--- src/rtl/dom_enc_pkg.sv ---
// Shared types and helpers for the 3-share DOM encoder: FSM state type,
// default word width and the slicing of the packed randomness word.
package dom_enc_pkg;

  typedef enum logic [1:0] {IDLE, RND, MIX, OUT} state_t;

  localparam int DEFAULT_W = 8;
  // Widest share the rnd slicing helpers support.
  localparam int MAX_W = 64;

  // r0 occupies the low w bits of the randomness word.
  function automatic logic [MAX_W-1:0] rnd_r0(input logic [2*MAX_W-1:0] data, input int w);
    logic [MAX_W-1:0] mask;
    mask = ~({MAX_W{1'b1}} << w);
    return MAX_W'(data & {{MAX_W{1'b0}}, mask});
  endfunction

  // r1 occupies the next w bits above r0.
  function automatic logic [MAX_W-1:0] rnd_r1(input logic [2*MAX_W-1:0] data, input int w);
    logic [MAX_W-1:0] mask;
    mask = ~({MAX_W{1'b1}} << w);
    return MAX_W'((data >> w) & {{MAX_W{1'b0}}, mask});
  endfunction

endpackage

--- src/rtl/dom_share_encoder.sv ---
// Producer of 3-share DOM encodings: x -> (x^r0^r1, r0, r1), one mask per stage.
// Optional macro DOM_ENC_FLUSH_EN clears share/secret registers between words.
module dom_share_encoder
  import dom_enc_pkg::*;
#(
  parameter int W     = DEFAULT_W,
  parameter int CNT_W = 16
) (
  input  logic               clk,
  input  logic               rst_n,
  input  logic               in_valid,
  output logic               in_ready,
  input  logic [W-1:0]       in_data,
  input  logic               rnd_valid,
  output logic               rnd_ready,
  input  logic [2*W-1:0]     rnd_data,
  output logic               out_valid,
  input  logic               out_ready,
  output logic [W-1:0]       s0,
  output logic [W-1:0]       s1,
  output logic [W-1:0]       s2,
  output logic [CNT_W-1:0]   enc_cnt
);

`ifdef DOM_ENC_FLUSH_EN
  localparam bit FLUSH = 1'b1;
`else
  localparam bit FLUSH = 1'b0;
`endif

  state_t       state;
  logic [W-1:0] x_q;
  logic [W-1:0] t_q;
  logic [W-1:0] r0;
  logic [W-1:0] r1;

  assign r0 = W'(rnd_r0((2*MAX_W)'(rnd_data), W));
  assign r1 = W'(rnd_r1((2*MAX_W)'(rnd_data), W));

  // NOTE: all state here is sequential, so every assignment is non-blocking;
  // the handshake outputs are registered from the next state so they stay Moore.
  always_ff @(posedge clk or negedge rst_n) begin
    if (!rst_n) begin
      state     <= IDLE;
      in_ready  <= 1'b0;
      rnd_ready <= 1'b0;
      out_valid <= 1'b0;
      x_q       <= '0;
      t_q       <= '0;
      s0        <= '0;
      s1        <= '0;
      s2        <= '0;
      enc_cnt   <= '0;
    end else begin
      case (state)
        IDLE: begin
          in_ready <= 1'b1;
          if (in_ready && in_valid) begin
            x_q       <= in_data;
            in_ready  <= 1'b0;
            rnd_ready <= 1'b1;
            state     <= RND;
          end
        end
        RND: begin
          if (rnd_valid) begin
            // x only ever meets r0 here; r1 joins one register stage later.
            t_q       <= x_q ^ r0;
            s1        <= r0;
            s2        <= r1;
            rnd_ready <= 1'b0;
            state     <= MIX;
            if (FLUSH) x_q <= '0;
          end
        end
        MIX: begin
          s0        <= t_q ^ s2;
          out_valid <= 1'b1;
          state     <= OUT;
        end
        OUT: begin
          if (out_ready) begin
            enc_cnt   <= enc_cnt + CNT_W'(1);
            out_valid <= 1'b0;
            in_ready  <= 1'b1;
            state     <= IDLE;
            if (FLUSH) begin
              s0  <= '0;
              s1  <= '0;
              s2  <= '0;
              x_q <= '0;
              t_q <= '0;
            end
          end
        end
        default: state <= IDLE;
      endcase
    end
  end

endmodule
--- config.mk ---
export PLATFORM = ihp-sg13g2
export DESIGN_NAME = dom_share_encoder
export DESIGN_NICKNAME = d
export VERILOG_FILES = /design/src/rtl/dom_enc_pkg.sv /design/src/rtl/dom_share_encoder.sv
export SDC_FILE = /design/constraint.sdc
export NUM_CORES = 1
export LEC_CHECK = 0
export BUFFER_PORTS_ARGS = -buffer_cell sg13g2_buf_2
export CORE_UTILIZATION = 56
export DETAILED_ROUTE_END_ITERATION = 8
export HOLD_SLACK_MARGIN = 0.08
export PLACE_DENSITY = 0.87
export SYNTH_ARGS = -nofsm -noshare
export SYNTH_HDL_FRONTEND = slang
export SYNTH_SLANG_ARGS = --single-unit
--- constraint.sdc ---
create_clock -name clk -period 2.5 [get_ports clk]
set_input_delay 0.375 -clock clk [delete_from_list [all_inputs] [get_ports clk]]
set_output_delay 0.375 -clock clk [all_outputs]
set_load 0.01 [all_outputs]
==> flow_summary_export.csv, run 1 <==
group,metric,value,unit
power_and_ir_drop,cellPowerDensity,623,nW/um2
timing,worst_pin_slew,0.331,ns
critical_path,crit_top_cell,"buf_1",
die,nWellTaps,0,
critical_path,crit_chain,"nor2b_1, nand2_1, buf_1, buf_1, buf_1, mux2_1",
yosys,synth_warnings,1,
die,coreArea,7800,um2
timing,fin_worst_skew,0.00364,ns
clock_network,cts_buffer_depth,2,
power_and_ir_drop,leakage,177,nW
power_and_ir_drop,vdd_drop_max,0.00334,V
grt,first_global_vias,1851,
status,violations,"fanout limit",
clock_network,cts_setup_buffers,0,
yosys,syn_area_per_cell,23.6,um2
clock_network,cts-resized-gates,0,
routing,wl_per_cell,26.9,um
die,fp.dieW,125,um
timing,finalHoldViolCount,0,
die,ios,72,
placed_design,pre_cts_ws,1.06,ns
clock_network,root_buffer,"buf_4",
critical_path,worstPathArrival,1.49,ns
placed_design,port_buffers,71,
timing,finalSetupViolations,0,
final_layout,diodes,0,
timing,worst_hold_slack,0.238,ns
timing,final.min_clock_period,1.28,ns
status,outcome,"complete, but fails checks",
clock_network,cts_tree,"built",
final_layout,area_delta_synth_final,24.4,%
die,initial_core_util,58.6,%
final_layout,register_area,2990,um2
die,die_area,15700,um2
yosys,yosysUniqueCellTypes,21,
clock_network,postCtsHoldBufs,0,
timing,grt_setup_unrepaired,"false",
routing,drt_wl_total,7970,um
routing,drt_first_pass_iters,4,
placed_design,dp_hpwl,6030,um
die,die_y,125,um
clock_network,cts_buffers,17,
final_layout,multi_input_area,1510,um2
clock_network,clk_pin_slew,0.03,ns
critical_path,critPathMaxFanout,8,
critical_path,cp-start-kind,"flop",
yosys,syn_nets,223,
routing,vias,1694,
grt,grt_max_degree,17,
timing,fin_crit_sh,51.3,%
grt,grt-ovfl-total,0,
timing,final.setup.tns,0,ns
yosys,synth_area,4580,um2
critical_path,critPathRequiredTime,2.71,ns
critical_path,crit_type,"reg2reg",
final_layout,final_nets,324,
yosys,syn_inst,194,
clock_network,cts.sinks,61,
timing,relSlewSlack,86.8,%
timing,fin_ws,1.22,ns
timing,drv_fanout,1,
critical_path,slowest_stage,"dfrbpq_1",
grt,grt_pass1_wl,12400,um
yosys,yosys_register_bits,61,
yosys,ys_seq_area_share,65.3,%
critical_path,critPathTopFamily,"buffers and inverters",
flow_run,maxCapViolCount,0,
placed_design,gp_congestion,0.492,
routing,drtIter0Drc,89,
worst_hold_path,hold_path.class,"in2reg",
routing,via_per_inst,5.72,
timing,drv_slew,0,
critical_path,critPathCaptureType,"flop",
final_layout,fillers,334,
critical_path,slowest_delay,0.25,ns
routing,ant_nets,0,
clock_network,clock_latency,0.33,ns
clock_network,htreeDepth,4,
routing,route.detailed.drc,0,
final_layout,layout-drive-gt1-share,30.7,%
die,fp-row-count,23,
timing,max_freq,779,MHz
grt,antenna_found_initial,0,
grt,track_usage,7.38,%
critical_path,critPathBufInv,3,
where the power goes:
group	switching (mW)	total [mW]	internal (mW)
registers	0.181	2.05	1.87
logic	0.340	0.749	0.408
clock network	0.265	0.750	0.484
total	0.787	3.55	2.76
layout by cell type, fill, tap and decap left out:
master | netlist | final
a21o_1 | 1 | 1
a21oi_1 | 3 | 3
and3_1 | 1 | 1
buf_1 | 6 | 17
buf_2 | 0 | 72
buf_4 | 0 | 1
buf_8 | 1 | 16
dfrbpq_1 | 61 | 61
inv_1 | 2 | 5
mux2_1 | 24 | 24
nand2_1 | 24 | 24
nand2b_1 | 1 | 1
nand3_1 | 5 | 5
nand3b_1 | 1 | 1
nand4_1 | 7 | 7
nor2_1 | 4 | 4
nor2b_1 | 1 | 1
nor3_2 | 1 | 1
nor4_2 | 1 | 1
o21ai_1 | 17 | 17
or2_1 | 1 | 1
xnor2_1 | 28 | 28
xor2_1 | 4 | 4
worst register-to-register path: cells and delay by family, from the launching register on:
| family | cells | stage delay [ns] |
|---|---|---|
| buffers and inverters | 3 | 0.56 |
| flip-flops | 1 | 0.25 |
| multiplexers | 1 | 0.21 |
| AND/OR/NAND/NOR | 2 | 0.14 |
state kept, by name (all words and copies together), names as in the netlist:
register   count
s2             8
x_q            8
t_q            8
out_valid      1
in_ready       1
s1             8
s0             8
rnd_ready      1
state          2
enc_cnt       16
layer usage:
layer   GRT usage [%]  vias to the layer above  routed length [um]
Metal5              0                        -                  33
Metal4              0                        4                 144
Metal3           10.7                       34                3120
Metal2           20.1                      745                4670
Metal1              -                      911                   -
path summary, 6_finish.rpt:
path / from / end / slack [ns] / cells past startpoint
setup / recovery: state[1]$_DFFE_PN0P_ / s2[3]$_DFFE_PN0P_ / 1.22 / 6
hold / removal: rnd_valid / state[1]$_DFFE_PN0P_ / 0.24 / 3
setup reg to reg: state[1]$_DFFE_PN0P_ / s2[3]$_DFFE_PN0P_ / 1.22 / 6
hold reg to reg: enc_cnt[15]$_DFFE_PN0P_ / enc_cnt[15]$_DFFE_PN0P_ / 0.28 / 1
max in group asynchronous: rst_n / enc_cnt[10]$_DFFE_PN0P_ / 1.53 / 4
min in group asynchronous: rst_n / x_q[5]$_DFFE_PN0P_ / 0.29 / 1
area by class of cell:
class                   instances  area share (%)
repair buffers                 89            13.6
flip-flops and latches         61            52.5
clock inverters                 3           0.287
clock buffers                  17            6.88
inverters                       2           0.191
multi-input cells             124            26.5
synthesized netlist by cell type:
library cell	count	area, um2
nand3b_1	1	12.7
dfrbpq_1	61	2990
mux2_1	24	435
nand3_1	5	45.4
a21o_1	1	12.7
nand4_1	7	76.2
and3_1	1	12.7
o21ai_1	17	154
xor2_1	4	58.1
nand2_1	24	174
nor3_2	1	16.3
or2_1	1	9.07
nor2b_1	1	9.07
buf_8	1	23.6
buf_1	6	43.5
inv_1	2	10.9
a21oi_1	3	27.2
nand2b_1	1	9.07
xnor2_1	28	406
nor4_2	1	21.8
nor2_1	4	29.0
metrics by stage:
stage               power, mW  util [%]  instance area [um2]  std cells
floorplan                2.49         -                 4580        194
global placement         2.78      67.7                 5290        276
detailed placement       2.82      67.7                 5290        276
CTS                      3.57      73.0                 5690        296
global route             3.71      73.0                 5690        296
finish                   3.55      73.0                 5690        296
logic make-up (layout without fill, tap and decap cells):
group | Yosys count | count (layout) | synth area share, %
xor gates and xnor gates | 32 | 32 | 10.2
DFF | 61 | 61 | 65.3
buffers and inverters | 9 | 111 | 1.70
and+or+nand+nor | 47 | 47 | 9.08
AOI/OAI and AO/OA | 21 | 21 | 4.24
muxes | 24 | 24 | 9.52
Power figures use the tool's default switching activity.
==> run 2, diff against run 1 <==
Settings changed: ABC_AREA set to 1, CORE_UTILIZATION 56 to 52, PLACE_DENSITY 0.87 to 0.82.
Clock period 2.5 ns to 1.28 ns, I/O delays scaled along.
==> run 2 against run 1 <==
  * The run ends with fanout limit, setup timing unresolved
  * Global-route usage up 0.59 points
  * Clock power grew 110%
  * Total power is 110% higher
  * Die area increased by 6.4%
  * Combinational power rose by 140%
  * Critical path type unchanged
  * Critical endpoint is now enc_cnt[7]$_DFFE_PN0P_
==> flow_summary_export.csv, run 2 <==
group,metric,value,unit
critical_path,critPathMaxFanout,5,
final_layout,largest_reg_flops,16,
clock_network,cts_buffer_depth,2,
grt,track_usage,7.98,%
timing,worst_pin_slew,0.281,ns
timing,relSlewSlack,88.8,%
power_and_ir_drop,cellPowerDensity,1110,nW/um2
flow_run,maxCapViolCount,0,
final_layout,diodes,0,
yosys,yosys_register_bits,61,
critical_path,r2r_cells,13,
timing,drv_fanout,1,
timing,fin_ws,-0.0588,ns
die,ios,72,
worst_hold_path,min_to,"s1[4]$_DFFE_PN0P_",
placed_design,gp_congestion,0.494,
timing,final.min_clock_period,1.34,ns
clock_network,cts.sinks,61,
final_layout,layout.cells.non_filler,385,
grt,grt_pass1_wl,14300,um
power_and_ir_drop,leakage,185,nW
critical_path,critPathCaptureType,"flop",
grt,grt_max_degree,17,
yosys,yosysUniqueCellTypes,17,
routing,dr.max_layer_used,"Metal4",
final_layout,area_delta_synth_final,42.3,%
worst_hold_path,hold_path.class,"in2reg",
die,initial_core_util,54.2,%
grt,antenna_found_initial,0,
yosys,synth_top_area_cell,"dfrbpq_1",
yosys,syn_area_per_cell,21.7,um2
yosys,ys_seq_area_share,64.6,%
final_layout,layout_commonest_cell,"buf_2",
clock_network,cts_tree,"built",
placed_design,placed_cells,318,
timing,worst_hold_slack,0.0937,ns
die,coreArea,8530,um2
timing,fin_crit_sh,105,%
clock_network,htreeDepth,4,
final_layout,finish.instance_area,6590,um2
critical_path,timing.rr.end,"enc_cnt[7]$_DFFE_PN0P_",
timing,fin_worst_skew,0.00467,ns
worst_hold_path,hold_depth,2,
routing,drt_wl_total,9100,um
power_and_ir_drop,vdd_drop_max,0.00968,V
timing,grt_setup_unrepaired,"true",
final_layout,layout-drive-gt1-share,29.6,%
routing,wl_per_cell,23.6,um
worst_hold_path,hp-start,"rnd_data[4]",
die,die_y,129,um
placed_design,port_buffers,71,
routing,drtIter0Drc,134,
yosys,synth.most_common_cell,"dfrbpq_1",
final_layout,layout_common_cells,"78 x buf_2, 56 x dfrbpq_1, 52 x buf_1",
yosys,syn_nets,242,
routing,wl_metal2,5540,um
yosys,netlist_top_cells_count,"61 x dfrbpq_1, 24 x mux2_1, 23 x xnor2_1",
critical_path,critPathRequiredTime,1.48,ns
yosys,syn_inst,213,
critical_path,cp-start-kind,"flop",
critical_path,reg2reg_from,"state[1]$_DFFE_PN0P_",
routing,ant_nets,0,
final_layout,top_register,"enc_cnt",
status,outcome,"complete, but fails checks",
yosys,synth_ff_type,"dfrbpq_1",
clock_network,clock_latency,0.32,ns
timing,finalHoldViolCount,0,
die,fp.dieW,129,um
timing,drv_slew,0,
routing,wl_metal4,226,um
routing,drt_first_pass_iters,4,
clock_network,root_buffer,"buf_4",
routing,vias,2015,
routing,route.detailed.drc,0,
critical_path,worstPathArrival,1.54,ns
final_layout,fillers,310,
final_layout,final_nets,401,
grt,first_global_vias,2155,
critical_path,r2r_slack,-0.06,ns
timing,max_freq,747,MHz
yosys,synthTopCellsByArea,"dfrbpq_1 65%, mux2_1 9.4%, xnor2_1 7.2%",
yosys,synth_area,4630,um2
die,nWellTaps,0,
placed_design,dp_hpwl,6740,um
critical_path,crit_type,"reg2reg",
timing,finalSetupViolations,3,
status,violations,"fanout limit, setup timing",
die,die_area,16700,um2
routing,via_per_inst,5.23,
routing,dr_wl_metal3,3340,um
clock_network,cts_buffers,17,
clock_network,clk_pin_slew,0.03,ns
placed_design,placed_area,5560,um2
yosys,synth_warnings,1,
die,fp-row-count,24,
yosys,synth_top_area_share,64.6,%
grt,grt-ovfl-total,0,
## run 2: cell types whose count changed after synthesis, moves of 4 or more
cell | before | now
a21oi_1 | 3 | 16
xnor2_1 | 28 | 23
o21ai_1 | 17 | 9
nor2_1 | 4 | 20
nand4_1 | 7 | 3
inv_1 | 2 | 16
nand2_1 | 24 | 16
nor3_2 | 1 | 5
## run 2: repair_timing
| item | 4_1_cts | 5_1_grt |
|---|---|---|
| hold buffers | 23 | 1 |
| setup endpoints to repair | 5 | 28 |
| cloned | 0 | 0 |
| pin swaps | 10 | 7 |
| endpoints found under the hold margin | 24 | 1 |
| setup buffers | 10 | 2 |
| gates resized for setup | 9 | 5 |
## run 2: layout make-up
type	instances	area, um2	area share, %
clock buffer	29	479	7.27
clock inverter	3	16.3	0.248
inverter	16	87.1	1.32
multi-input combinational	130	1520	23.1
sequential	61	3000	45.5
timing repair buffer	146	1480	22.5
## run 2: worst max path at each step
stage                                start                 endpoint  slack (ns)
finish                state[1]$_DFFE_PN0P_   enc_cnt[7]$_DFFE_PN0P_       -0.06
global route        enc_cnt[1]$_DFFE_PN0P_  enc_cnt[14]$_DFFE_PN0P_       -0.20
CTS                   state[1]$_DFFE_PN0P_  enc_cnt[15]$_DFFE_PN0P_       -0.03
detailed placement               out_ready  enc_cnt[14]$_DFFE_PN0P_       -0.13
global placement                 out_ready  enc_cnt[14]$_DFFE_PN0P_       -0.09
floorplan             state[1]$_DFFE_PN0P_  enc_cnt[14]$_DFFE_PN0P_      -0.003
## run 2: through the flow
step	total power [mW]	setup WS [ns]	util, %	TNS [ns]
2_1_floorplan	4.83	-0.00314	-	-0.00314
3_3_place_gp	5.51	-0.0877	65.2	-0.212
3_5_place_dp	5.60	-0.134	65.2	-0.463
4_1_cts	7.35	-0.0345	76.8	-0.0876
5_1_grt	7.68	-0.200	77.2	-0.950
6_report	7.31	-0.0588	77.2	-0.0889
## run 2: worst max-delay path: stages (launching register included)
cell      delay, ns
dfrbpq_2       0.19
buf_8          0.08
nand2_2        0.05
nor2_2         0.06
nand3_1        0.12
nor3_2         0.12
buf_2          0.11
buf_1          0.07
buf_1          0.07
buf_1          0.07
buf_1          0.07
buf_1          0.07
a21oi_1        0.06
nor2_1         0.05
## run 2: cells by family (layout without fill, tap and decap cells)
kind of cell | count (synthesis) | after routing | share of synthesized area [%]
and+or+nand+nor | 56 | 56 | 10.5
muxes | 24 | 24 | 9.41
xor gates and xnor gates | 24 | 24 | 7.53
buffers and inverters | 22 | 194 | 2.82
DFF | 61 | 61 | 64.6
AOI/OAI and AO/OA | 26 | 26 | 5.17
## run 2: per-layer routing
metal   track usage, %  vias to the layer above
Metal1               -                     1090
Metal2            22.6                      890
Metal3            10.7                       35
Metal4               0                        0
Metal5               0                        -
## run 2: power breakdown
group | switching (mW) | internal, mW
clock | 0.543 | 1.05
combinational | 0.787 | 0.979
sequential | 0.303 | 3.64
total | 1.63 | 5.67
